$ cat src/rtl/alu_mem_pipe_reg.sv
`default_nettype none
// ============================================================================
//  Module      : alu_mem_pipe_reg
//  Description : ALU->MEM pipeline register with a two-entry skid buffer.
//                in_ready is decoded from state only, so there is no
//                combinational path from out_ready back to in_ready.
//                out_ctrl is forced to zero on bubbles.
//  Revision    : 1.0  initial release
// ============================================================================
module alu_mem_pipe_reg #(
    parameter int DATA_W = 24,
    parameter int CTRL_W = 3
) (
    input  logic              clk,
    input  logic              rst,
    input  logic              flush,
    input  logic              in_valid,
    output logic              in_ready,
    input  logic [CTRL_W-1:0] in_ctrl,
    input  logic [DATA_W-1:0] in_alu_result,
    input  logic [DATA_W-1:0] in_write_data,
    output logic              out_valid,
    input  logic              out_ready,
    output logic [CTRL_W-1:0] out_ctrl,
    output logic [DATA_W-1:0] out_alu_result,
    output logic [DATA_W-1:0] out_write_data,
    output logic [1:0]        occupancy
);

    typedef enum logic [1:0] {
        S_EMPTY = 2'd0,
        S_ONE   = 2'd1,
        S_FULL  = 2'd2
    } state_t;

    state_t              state_q, state_d;

    logic [CTRL_W-1:0]   main_ctrl_q;
    logic [DATA_W-1:0]   main_alu_q;
    logic [DATA_W-1:0]   main_wd_q;
    logic [CTRL_W-1:0]   skid_ctrl_q;
    logic [DATA_W-1:0]   skid_alu_q;
    logic [DATA_W-1:0]   skid_wd_q;

    logic                w_in_fire;
    logic                w_out_fire;
    logic                w_load_main_in;
    logic                w_load_main_skid;
    logic                w_load_skid;

    assign in_ready   = (state_q != S_FULL);
    assign out_valid  = (state_q != S_EMPTY);
    assign w_in_fire  = in_valid & in_ready;
    assign w_out_fire = out_valid & out_ready;

    // Bubbles never carry write/mem-enable bits downstream.
    assign out_ctrl       = out_valid ? main_ctrl_q : '0;
    assign out_alu_result = main_alu_q;
    assign out_write_data = main_wd_q;

    // Occupancy decoded from state.
    always_comb begin
        occupancy = 2'd0;
        case (state_q)
            S_ONE:   occupancy = 2'd1;
            S_FULL:  occupancy = 2'd2;
            default: occupancy = 2'd0;
        endcase
    end

    // Next-state and register-load selection; flush overrides everything.
    always_comb begin
        state_d          = state_q;
        w_load_main_in   = 1'b0;
        w_load_main_skid = 1'b0;
        w_load_skid      = 1'b0;
        case (state_q)
            S_EMPTY: begin
                if (w_in_fire) begin
                    w_load_main_in = 1'b1;
                    state_d        = S_ONE;
                end
            end
            S_ONE: begin
                if (w_in_fire && w_out_fire) begin
                    w_load_main_in = 1'b1;
                end else if (w_in_fire) begin
                    w_load_skid = 1'b1;
                    state_d     = S_FULL;
                end else if (w_out_fire) begin
                    state_d = S_EMPTY;
                end
            end
            S_FULL: begin
                if (w_out_fire) begin
                    w_load_main_skid = 1'b1;
                    state_d          = S_ONE;
                end
            end
            default: state_d = S_EMPTY;
        endcase
        if (flush) begin
            state_d          = S_EMPTY;
            w_load_main_in   = 1'b0;
            w_load_main_skid = 1'b0;
            w_load_skid      = 1'b0;
        end
    end

    // State register.
    always_ff @(posedge clk or negedge rst) begin
        if (!rst) begin
            state_q <= S_EMPTY;
        end else begin
            state_q <= state_d;
        end
    end

    // Main (output) entry: loaded from the input or promoted from the skid.
    always_ff @(posedge clk or negedge rst) begin
        if (!rst) begin
            main_ctrl_q <= '0;
            main_alu_q  <= '0;
            main_wd_q   <= '0;
        end else if (w_load_main_in) begin
            main_ctrl_q <= in_ctrl;
            main_alu_q  <= in_alu_result;
            main_wd_q   <= in_write_data;
        end else if (w_load_main_skid) begin
            main_ctrl_q <= skid_ctrl_q;
            main_alu_q  <= skid_alu_q;
            main_wd_q   <= skid_wd_q;
        end
    end

    // Skid entry: captures the input when the main entry is stalled.
    always_ff @(posedge clk or negedge rst) begin
        if (!rst) begin
            skid_ctrl_q <= '0;
            skid_alu_q  <= '0;
            skid_wd_q   <= '0;
        end else if (w_load_skid) begin
            skid_ctrl_q <= in_ctrl;
            skid_alu_q  <= in_alu_result;
            skid_wd_q   <= in_write_data;
        end
    end

endmodule
`default_nettype wire
$ cat config.mk
export PLATFORM = asap7
export DESIGN_NAME = alu_mem_pipe_reg
export DESIGN_NICKNAME = d
export VERILOG_FILES = /design/src/rtl/alu_mem_pipe_reg.sv
export SDC_FILE = /design/constraint.sdc
export NUM_CORES = 1
export LEC_CHECK = 0
export BUFFER_PORTS_ARGS = -buffer_cell BUFx4_ASAP7_75t_R
export CAP_MARGIN = 5
export CORE_MARGIN = 2
export CORE_UTILIZATION = 50
export CORNER = BC
export DETAILED_ROUTE_END_ITERATION = 16
export PLACE_DENSITY = 0.77
export SETUP_SLACK_MARGIN = 5.0
export SLEW_MARGIN = 20
export SYNTH_ARGS = -nofsm -noshare
export SYNTH_HDL_FRONTEND = slang
export SYNTH_SLANG_ARGS = --single-unit
$ cat constraint.sdc
# times in ps, capacitances in fF
create_clock -name clk -period 171 [get_ports clk]
set_input_delay 34.2 -clock clk [delete_from_list [all_inputs] [get_ports clk]]
set_output_delay 34.2 -clock clk [all_outputs]
set_load 5 [all_outputs]
Yosys cells after proc, flatten, opt, wreduce, memory -nomap -nowiden
Cells that the tools add are included.
{"block": "totals", "register_bits": 104, "output_inout_bits": 55}
{"block": "op_classes", "n_eq_ne": 7, "muxes": 25, "bitwise": 2, "reduce_logical": 5}
{"cell": "$mux 24", "count": 4}
{"cell": "$mux 2", "count": 6}
{"cell": "$mux 1", "count": 9}
{"cell": "$mux 3", "count": 3}
{"cell": "$ne 3x3->1 const B", "count": 3}
{"cell": "$pmux 2 s3", "count": 1}
{"cell": "$ne 4x4->1 const B", "count": 1}
{"cell": "$pmux 2 s2", "count": 1}
{"cell": "$reduce_and 4->1", "count": 1}
{"cell": "$reduce_bool 2->1", "count": 2}
{"cell": "$and 1x1->1", "count": 2}
{"cell": "$eq 2x1->1 const B", "count": 1}
{"cell": "$eq 2x2->1 const B", "count": 1}
{"cell": "$logic_not 2->1", "count": 1}
{"cell": "$ne 2x2->1 const B", "count": 1}
{"cell": "$pmux 1 s2", "count": 1}
{"cell": "$logic_and 1x1->1", "count": 1}

Longest topological paths before layout
Gate-level depths: netlist of run 1.
{"block": "logic_depth", "depth_word": 7, "mapped_depth": 7}

Least setup slack after synthesis of run 1
Ideal clock, no wire load.
{"block": "synth_path", "path_type": "reg-to-reg", "startpoint": "register state_q[1]", "endpoint": "register main_wd_q[11], in the netlist out_write_data[11]", "setup_ps": 14.8, "arrival_time_ps": 166.8, "required_time_ps": 156.2, "slack_ps": -10.6, "stages_incl_launch_ff": 7, "path_buffers": 2, "path_cell_list": "DFFASRHQNx1 AND2x2 OA211x2 BUFx6f NOR2x2 BUFx6f AO221x2"}
{"block": "synth_via", "elab_chain_len": 7, "word_cells_on_any_way": 17, "cone_classes": "eq/ne: 3; mux: 8; bitwise: 2; reduce/logical: 4"}
{"element": "start: declaration", "line_no": "36", "rtl": "state_t state_q, state_d;"}
{"element": "start signal: assignment", "line_no": "115", "rtl": "state_q <= state_d;"}
{"element": "$ne 2x2->1 / $reduce_bool 2->1 (equally long branches)", "line_no": "51, 52"}
{"element": "$and 1x1->1 (on tied branches)", "line_no": "53, 54"}
{"element": "$logic_and 1x1->1", "line_no": "85", "rtl": "if (w_in_fire && w_out_fire) begin"}
{"element": "$mux 1", "line_no": "85"}
{"element": "$pmux 1 s2", "line_no": "77", "rtl": "case (state_q)"}
{"element": "$mux 1", "line_no": "102", "rtl": "if (flush) begin"}
{"element": "$mux 24 / $reduce_bool 2->1 (equally long branches)"}
{"element": "end signal: assignment", "line_no": "128", "rtl": "main_wd_q <= in_write_data;"}
{"element": "end signal: assignment", "line_no": "132", "rtl": "main_wd_q <= skid_wd_q;"}
{"element": "end: declaration", "line_no": "40", "rtl": "logic [DATA_W-1:0] main_wd_q;"}
Several ways; a longest one is shown, not always the timed one.
A chain may end at the register's enable or synchronous reset.

Final worst setup path of run 1
{"block": "layout_path", "startpoint": "register state_q[1]", "endpoint": "register main_wd_q[6], in the netlist out_write_data[6]"}
Same word-level chain as after synthesis.

==> results of run 1 <==
==> synth_stat cells <==
cell / count
NOR2x1: 105
DFFASRHQNx1: 104
INVx1: 56
AO21x1: 54
AO221x2: 50
BUFx3: 13
BUFx6f: 8
BUFx2: 5
AND2x2: 4
BUFx12f: 3
NAND2x1: 3
AND4x2: 2
AND3x1: 1
AND5x1: 1
AOI21x1: 1
BUFx4f: 1
INVx2: 1
NOR2x2: 1
OA211x2: 1
OA21x2: 1
OAI21x1: 1
OR3x1: 1
OR4x1: 1
TIEHIx1: 1
==> per-layer routing <==
metal / part of all wire [%] / up-vias / track usage, % / routed length [um]
M3: 50 / 421 / 15.59 / 806
M1: - / 1849 / - / -
M4: 12 / 78 / 2.777 / 192
M5: 5.5 / 0 / 2.886 / 89
M6: 0 / 0 / 0 / 0
M7: 0 / - / 0 / 0
M2: 33 / 2856 / 16.46 / 527
==> report_power, final <==
group          switching [mW]  internal [mW]  total, mW  leakage (nW)
registers               0.189           1.09       1.27          12.0
clock network           0.291          0.226      0.517          1.33
logic                   0.424          0.479      0.903          38.0
==> kinds of logic after synthesis <==
family	Yosys count	share of synthesized area (%)
simple gates	119	15.25
compound gates	108	19.04
flops	104	56.88
buf+inv	87	8.772
other cells	1	0.06310
==> what timing repair did <==
action | 4_1_cts | 5_1_grt
hold buffers | 4 | 29
setup endpoints to repair | 84 | 113
endpoints found under the hold margin | 32 | 29
setup buffers | 10 | 10
cloned | 8 | 3
gates resized for setup | 91 | 28
pin swaps | 12 | 3
==> per-stage QoR <==
step                instance area, sq um  util (%)
global placement                   86.85     63.84
finish                             99.16     72.89
detailed placement                 86.85     63.84
global route                       99.16     72.89
floorplan                          73.82         -
CTS                                94.46     69.44
==> flip-flops by register name, summed over array words and instances (netlist names) <==
register        cells
out_write_data     24
skid_wd_q          24
state_q             2
skid_alu_q         24
main_ctrl_q         3
skid_ctrl_q         3
out_alu_result     24
==> path summary, 6_finish.rpt <==
kind,depth (start not counted),slack (ps),startpoint,to
setup / recovery,8,-33,state_q[1],out_write_data[6]
hold / removal,2,2,in_write_data[1],skid_wd_q[1]
setup reg to reg,8,-33,state_q[1],out_write_data[6]
hold reg to reg,2,52,out_write_data[19],out_write_data[19]
max in group asynchronous,3,99,rst,skid_wd_q[21]
min in group asynchronous,2,3,rst,out_write_data[5]
==> layout make-up <==
class / instances / area (sq um)
inverter: 57 / 2.581
sequential: 104 / 39.42
clock inverter: 2 / 0.1458
fill: 618 / 36.89
clock buffer: 13 / 1.531
timing repair buffer: 197 / 22.60
multi-input combinational: 227 / 25.82
tap: 86 / 2.508
tie: 104 / 4.549
==> summary.txt, run 1 <==
Run status
  • Status: complete, but fails checks
  • Failing checks: negative setup slack

Yosys
  • Seq/Total Area, Yosys: 56.88%
  • Leading post-synthesis cells by cell area: DFFASRHQNx1, NOR2x1, AO221x2
  • Number of synthesized register bits: 104
  • Post-Syn Area per Cell: 0.1654 sq um
  • Share of the synthesized area in the top cell type: 56.88%
  • Cells after synthesis: 419
  • Synthesized area: 69.31 sq um
  • Library cells used by synthesis: 24
  • Dominant cell type by area after synthesis: DFFASRHQNx1
  • Yosys warns: 1

Placement
  • # port buffers: 110
  • Setup WS pre-CTS: -0.4197 ps
  • Placed cells: 712
  • Placer Congestion: 0.5227
  • Detail Placement HPWL: 1109 um

Finish
  • Fin cells: 790
  • Most common cell after layout, fill and taps aside: BUFx4
  • # diodes: 0
  • P&R area growth vs syn: 43.06%
  • Most frequent cells in the layout: BUFx4, DFFASRHQNx1, TIEHIx1, NOR2x1, AO21x1
  • Nets: 756
  • Share of layout cells above drive strength 1: 43.75%

Timing
  • Setup TNS: -2852 ps
  • Tcrit/Tclk final: 119.2%
  • Hold Fails Final Rpt: 0
  • Fin worst setup slack: -32.82 ps
  • F_max: 4.906 GHz
  • Endpoints failing setup: 109
  • Slew headroom: 71.11%
  • Min Hold Slack: 2.466 ps
  • Slew of the pin with the lowest slew margin: 92.45 ps
  • Fin. max-slew vios: 0
  • RSZ-0062 raised after global routing: yes
  • Clock Skews: 2.964 ps
  • Final Critical Period: 203.8 ps

Global route
  • First-pass GRT wire length: 2463 um
  • Grt ovf: 0
  • GRT Total Usage: 7.695%
  • Vias in the first global route: 4661
  • Largest net degree at the start of global routing: 53

Worst setup path
  • CP Max Fanout: 7
  • Crit Path Category: reg2reg
  • WP data arrival: 239 ps
  • CP Capture Type: flop
  • CP top delay family: buffers and inverters
  • Cells along the critical path: BUFx3 -> BUFx3 -> BUFx3 -> OR4x2 -> BUFx6f -> BUFx12f -> NOR2x1 -> AO221x2
  • Buf+Inv Stages, Crit Path: 5
  • Startpoint Class: flop
  • WP data required: 206 ps
  • Max stage delay on crit path: 46 ps
  • Slowest CP cell: DFFASRHQNx1
  • Crit path top cell by count: BUFx3

Power and ir drop
  • Worst ir drop on vdd: 10.10 mV
  • Power per standard cell area: 27170 nW/um^2
  • Total chip power: 2.694 mW
  • LEAKAGE: 51.34 nW

Clock tree
  • Clk slew on worst S/H paths: 22 ps
  • Clock Sinks: 104
  • CTS H-Tree Depth: 3
  • Num CTS Buffers: 9
  • Worst skew pair latency: 49 ps
  • CTS tree: done
  • Root Buffer: BUFx4
  • Clock Path Buffers: 2

Detailed routing
  • Vias: 5204
  • DRC viols: 0
  • Number of detailed-routing iterations run before antenna repair: 4
  • Vias per cell: 6.587
  • Final WL: 1615 um
  • Initial drt markers: 184
  • Routed wire length per instance: 2.044 um
  • Post-route ant nets: 0

Worst hold path
  • Hold WC Path Type: in2reg

Die
  • Die area: 248.8 sq um
  • Die height: 15.77 um
  • Chip width: 15.77 um
  • # IOs: 111
  • Core ar.: 136.0 sq um
  • Starting Density: 50.95%
  • Num rows: 43

Job
  • Max Cap Viol: 0
(Power assumes the default switching activity.)
==> run 2: changes to the inputs <==
--- a/config.mk
+++ b/config.mk
@@ -11,6 +11,7 @@
 export CORE_UTILIZATION = 50
 export CORNER = BC
 export DETAILED_ROUTE_END_ITERATION = 16
+export GPL_TIMING_DRIVEN = 0
 export PLACE_DENSITY = 0.77
 export SETUP_SLACK_MARGIN = 5.0
 export SLEW_MARGIN = 20
==> run 2 against run 1 <==
Net effect:
- the run still ends with negative setup slack unresolved
- core utilization increased by 2.2 points
- die area unchanged
- cell count increased by 3.3%
- critical path depth down 1
- sequential share of layout area shrank 1.1 points
- fmax increased by 2.7%
- register-to-register slack better by 5 ps
- critical path type unchanged
- critical endpoint is now main_ctrl_q[0]
==> summary.txt, run 2 (synthesis gave the netlist of run 1 again) <==
Run status
  • Status: complete, but fails checks
  • Failing checks: negative setup slack

Die
  • Core ar.: 136.0 sq um
  • Starting Density: 50.95%
  • Chip width: 15.77 um
  • Die height: 15.77 um
  • Num rows: 43
  • Die area: 248.8 sq um
  • # IOs: 111

Placement
  • Detail Placement HPWL: 1121 um
  • Placer Congestion: 0.5300
  • Placed cells: 717
  • # port buffers: 109

Clock tree
  • CTS H-Tree Depth: 3
  • CTS tree: done
  • Clock Path Buffers: 2
  • Clock Sinks: 104
  • Root Buffer: BUFx4
  • Num CTS Buffers: 9
  • Clk slew on worst S/H paths: 21 ps
  • Worst skew pair latency: 50 ps

Global route
  • Grt ovf: 0
  • Vias in the first global route: 4982
  • First-pass GRT wire length: 2627 um
  • Largest net degree at the start of global routing: 105
  • GRT Total Usage: 8.315%

Worst setup path
  • WP data required: 207 ps
  • CP Max Fanout: 6
  • Startpoint Class: flop
  • CP Capture Type: flop
  • WP data arrival: 234 ps
  • Crit Path Category: reg2reg
  • R2R depth: 7

Timing
  • Clock Skews: 3.551 ps
  • F_max: 5.037 GHz
  • Fin. max-slew vios: 0
  • Fin worst setup slack: -27.53 ps
  • Endpoints failing setup: 109
  • Hold Fails Final Rpt: 0
  • RSZ-0062 raised after global routing: yes
  • Final Critical Period: 198.5 ps
  • Tcrit/Tclk final: 116.1%
  • Slew headroom: 23.27%
  • Slew of the pin with the lowest slew margin: 245.5 ps

Finish
  • P&R area growth vs syn: 47.29%
  • Fin cells: 816
  • Most common cell after layout, fill and taps aside: BUFx4
  • Filler cells: 613
  • Share of layout cells above drive strength 1: 45.07%
  • Area of the multi-input gates: 25.72 sq um
  • Finished Core Util: 75.04%
  • Nets: 781
  • Most frequent cells in the layout: BUFx4, DFFASRHQNx1, TIEHIx1, NOR2x1, BUFx2
  • Reg area: 39.42 sq um
  • # diodes: 0

Power and ir drop
  • Power per standard cell area: 27360 nW/um^2
  • Worst ir drop on vdd: 10.68 mV
  • Total chip power: 2.793 mW
  • LEAKAGE: 54.12 nW

Detailed routing
  • Final WL: 1732 um
  • Vias: 5414
  • Initial drt markers: 171
  • Number of detailed-routing iterations run before antenna repair: 4
  • Vias per cell: 6.635
  • Routed wl M3: 867 um
  • DRC viols: 0
  • M4 routed WL: 185 um
  • Routed wire length per instance: 2.123 um
  • Post-route ant nets: 0
  • M2 WL: 581 um

Job
  • Max Cap Viol: 0

Worst hold path
  • Hold WC Path Type: in2async
[run 2: cell types whose count changed in the layout (fill, tap and decap cells not counted), moves of 2 or more]
cell	delta
BUFx3	-6
BUFx12f	+4
BUFx4f	-2
BUFx8	+2
BUFx4	+2
BUFx2	+21
NOR2x2	-4
BUFx6f	+5
NOR2x1	+5
[run 2: repair_timing]
item / 4_1_cts / 5_1_grt
hold buffers: 30 / 23
setup buffers: 13 / 0
gates resized for setup: 123 / 18
endpoints found under the setup margin: 109 / 110
endpoints found under the hold margin: 30 / 24
pin swaps: 71 / 12
cloned: 17 / 0
[run 2: final timing paths]
kind | startpoint | end | slack, ps
min in group clk | flush | state_q[0] | 7
max in group asynchronous | rst | skid_alu_q[1] | 100
worst max register to register | state_q[1] | main_ctrl_q[0] | -28
worst min-delay path | rst | out_write_data[5] | 0.8
worst min register to register | out_alu_result[20] | out_alu_result[20] | 52
worst max-delay path | state_q[1] | main_ctrl_q[0] | -28
[run 2: cell type report]
| class | count | share of cell area (%) |
|---|---|---|
| multi-input combinational | 228 | 25.19 |
| clock inverter | 1 | 0.07141 |
| tap | 86 | 2.456 |
| clock buffer | 15 | 1.842 |
| buffer | 30 | 5.298 |
| timing repair buffer | 191 | 19.54 |
| tie | 104 | 4.456 |
| sequential | 104 | 38.62 |
| inverter | 57 | 2.528 |
[run 2: metal layers]
layer  track usage, %  up-vias  part of all wire, %
M1                  -     1901                    -
M2              17.45     3013                   34
M3              16.93      420                   50
M4              2.777       80                   11
M5              3.591        0                  5.6
M6                  0        0                    0
M7                  0        -                    0
[run 2: worst max-delay path: stages (launching register included)]
cell and delay [ps]:
DFFASRHQNx1 49, BUFx3 20, AND2x4 14, OA211x2 26, BUFx6f 16, NOR2x2 19, BUFx6f 18, AO221x2 20
[run 2: where the power goes]
group | total (mW) | internal (mW) | switching [mW]
clock network | 0.570 | 0.275 | 0.295
registers | 1.27 | 1.09 | 0.182
logic | 0.952 | 0.518 | 0.434
total | 2.79 | 1.88 | 0.911
[run 2: per-stage QoR]
stage / worst slack [ps] / hold slack [ps] / setup TNS, ps / area (sq um)
floorplan: -9.352 / 17.30 / -465.0 / 73.82
global placement: -20.03 / 47.62 / -980.1 / 87.45
detailed placement: -22.48 / 48.39 / -1087 / 87.45
CTS: -26.45 / 0.06089 / -1653 / 99.09
global route: -32.14 / 3.434 / -2353 / 102.1
finish: -27.53 / 0.7557 / -1898 / 102.1
==> run 3: changes to the inputs <==
--- a/config.mk
+++ b/config.mk
@@ -7,8 +7,10 @@
 export LEC_CHECK = 0
 export BUFFER_PORTS_ARGS = -buffer_cell BUFx4_ASAP7_75t_R
 export CAP_MARGIN = 5
+export CELL_PAD_IN_SITES_DETAIL_PLACEMENT = 0
+export CELL_PAD_IN_SITES_GLOBAL_PLACEMENT = 1
 export CORE_MARGIN = 2
-export CORE_UTILIZATION = 50
+export CORE_UTILIZATION = 41
 export CORNER = BC
 export DETAILED_ROUTE_END_ITERATION = 16
 export GPL_TIMING_DRIVEN = 0
==> run 3 against run 2 <==
Net effect:
- the run still ends with negative setup slack unresolved
- flip-flop and latch count stayed put
- design area down 1.1%
- register-to-register slack better by 5 ps
- clock skew is 0.54 ps lower
- clock power decreased by 5.8%
- via count down 2.1%
- non-clock buffer count down 3
- total power fell by 1.6%
- routed wire length is 2.1% higher
- critical path type unchanged
- highest routed layer unchanged
==> summary.txt, run 3 (synthesis gave the netlist of run 1 again) <==
Timing
  • Final Critical Period: 193.9 ps
  • F_max: 5.157 GHz
  • Min Hold Slack: 2.319 ps
  • Hold Fails Final Rpt: 0
  • RSZ-0062 raised after global routing: yes
  • Fin. max-slew vios: 0
  • Endpoints failing setup: 109
  • Slew headroom: 27.94%
  • Slew of the pin with the lowest slew margin: 230.6 ps
  • Clock Skews: 3.010 ps
  • Fin worst setup slack: -22.90 ps
  • Tcrit/Tclk final: 113.4%

Detailed routing
  • Post-route ant nets: 0
  • Vias: 5299
  • Initial drt markers: 217
  • Routed wire length per instance: 2.153 um
  • Final WL: 1768 um
  • Number of detailed-routing iterations run before antenna repair: 4
  • DRC viols: 0
  • Vias per cell: 6.454

Worst setup path
  • WP data arrival: 230 ps
  • WP data required: 207 ps
  • CP Capture Type: flop
  • Crit Path Category: reg2reg
  • Startpoint Class: flop
  • R2R setup slack: -23 ps
  • Worst flop-to-flop path endpoint: out_write_data[20]
  • CP Max Fanout: 5
  • Reg-to-reg startpoint: state_q[1]
  • R2R depth: 7

Global route
  • M4 Resource Use GR: 2.305%
  • First-pass GRT wire length: 2586 um
  • Busiest metal layer after global routing: M2
  • M2 Track Usage GR: 16.07%
  • Grt ovf: 0
  • M3 global-route usage: 13.40%
  • GRT Total Usage: 7.064%
  • Vias in the first global route: 4853
  • Largest net degree at the start of global routing: 105

Die
  • Core ar.: 163.8 sq um
  • Chip width: 17.00 um
  • Die height: 17.00 um
  • Starting Density: 42.32%
  • Die area: 289.1 sq um
  • Num rows: 47
  • # IOs: 111

Finish
  • Most common cell after layout, fill and taps aside: BUFx4
  • Post-route cell area: 101.0 sq um
  • Nets: 778
  • P&R area growth vs syn: 45.67%
  • Share of layout cells above drive strength 1: 44.57%
  • Most frequent cells in the layout: BUFx4, DFFASRHQNx1, TIEHIx1, NOR2x1, AO21x1
  • # diodes: 0

Power and ir drop
  • LEAKAGE: 51.64 nW
  • Power per standard cell area: 27230 nW/um^2
  • Worst ir drop on vdd: 6.892 mV

Run status
  • Status: complete, but fails checks
  • Failing checks: negative setup slack

Clock tree
  • Num CTS Buffers: 9
  • CTS H-Tree Depth: 3
  • Clock Path Buffers: 2
  • Clk slew on worst S/H paths: 23 ps
  • Clock Sinks: 104
  • Worst skew pair latency: 49 ps
  • Root Buffer: BUFx4
  • CTS tree: done

Placement
  • Placer Congestion: 0.5417
  • Detail Placement HPWL: 1153 um
  • # port buffers: 109
  • Post-DP Area: 87.68 sq um

Worst hold path
  • Hold Path Cell Cnt: 2
  • Hold Path End: skid_alu_q[14]
  • Hold WC Path Type: in2reg
  • Hold path start: in_alu_result[14]

Job
  • Max Cap Viol: 0
==> run 3: cell count changes in the layout (fill, tap and decap cells not counted), sizes merged <==
cell and delta:
INV +3, BUF -6
==> run 3: routing by layer <==
metal | vias up | wire (um)
M1 | 1895 | -
M2 | 2988 | 670
M3 | 340 | 846
M4 | 76 | 159
M5 | 0 | 91
M6 | 0 | 0
M7 | - | 0
==> run 3: worst max-delay path: stages (launching register included) <==
cell and delay [ps]:
DFFASRHQNx1 45, BUFx3 20, AND2x2 16, OA211x2 26, BUFx6f 15, NOR2x2 15
BUFx3 20, AO221x2 22
==> run 3: where the power goes <==
group	internal [mW]	total [mW]	switching (mW)
clock network	0.231	0.537	0.305
registers	1.09	1.27	0.177
logic	0.514	0.947	0.433
total	1.83	2.75	0.916
==> run 3: cell type report <==
class	instances	area, sq um
repair buffers	188	19.33
inverters	57	2.552
clock inverters	4	0.3062
tie cells	104	4.549
clock buffers	12	1.502
plain buffers	30	5.016
fillers	841	62.81
well taps	94	2.741
flip-flops and latches	104	39.42
multi-input cells	228	25.54
==> run 3: worst max path at each step <==
stage	start	endpoint	slack (ps)	cells past startpoint
2_1_floorplan	state_q[1]	out_write_data[11]	-9	6
3_3_place_gp	state_q[1]	out_write_data[2]	-22	6
3_5_place_dp	state_q[1]	out_alu_result[11]	-22	6
4_1_cts	state_q[1]	in_ready	-24	5
5_1_grt	state_q[1]	out_alu_result[3]	-30	7
6_report	state_q[1]	out_write_data[20]	-23	7
==> run 3: per-stage QoR <==
stage / util (%) / power [mW] / instances / setup WS [ps] / setup TNS (ps)
3_3_place_gp: 53.54 / 2.102 / 725 / -21.52 / -1078
4_1_cts: 57.50 / 2.676 / 778 / -24.22 / -1236
3_5_place_dp: 53.54 / 2.111 / 725 / -22.39 / -1101
5_1_grt: 61.65 / 2.832 / 821 / -29.64 / -2461
6_report: 61.65 / 2.749 / 821 / -22.90 / -1824
2_1_floorplan: - / 1.832 / 522 / -9.352 / -465.0
==> run 3: timing repair <==
item | in CTS | in global routing
hold endpoints to repair | 25 | 24
setup endpoints to repair | 109 | 113
cloned | 5 | 9
pin swaps | 3 | 30
hold buffers | 25 | 24
gates resized for setup | 52 | 65
setup buffers | 7 | 10
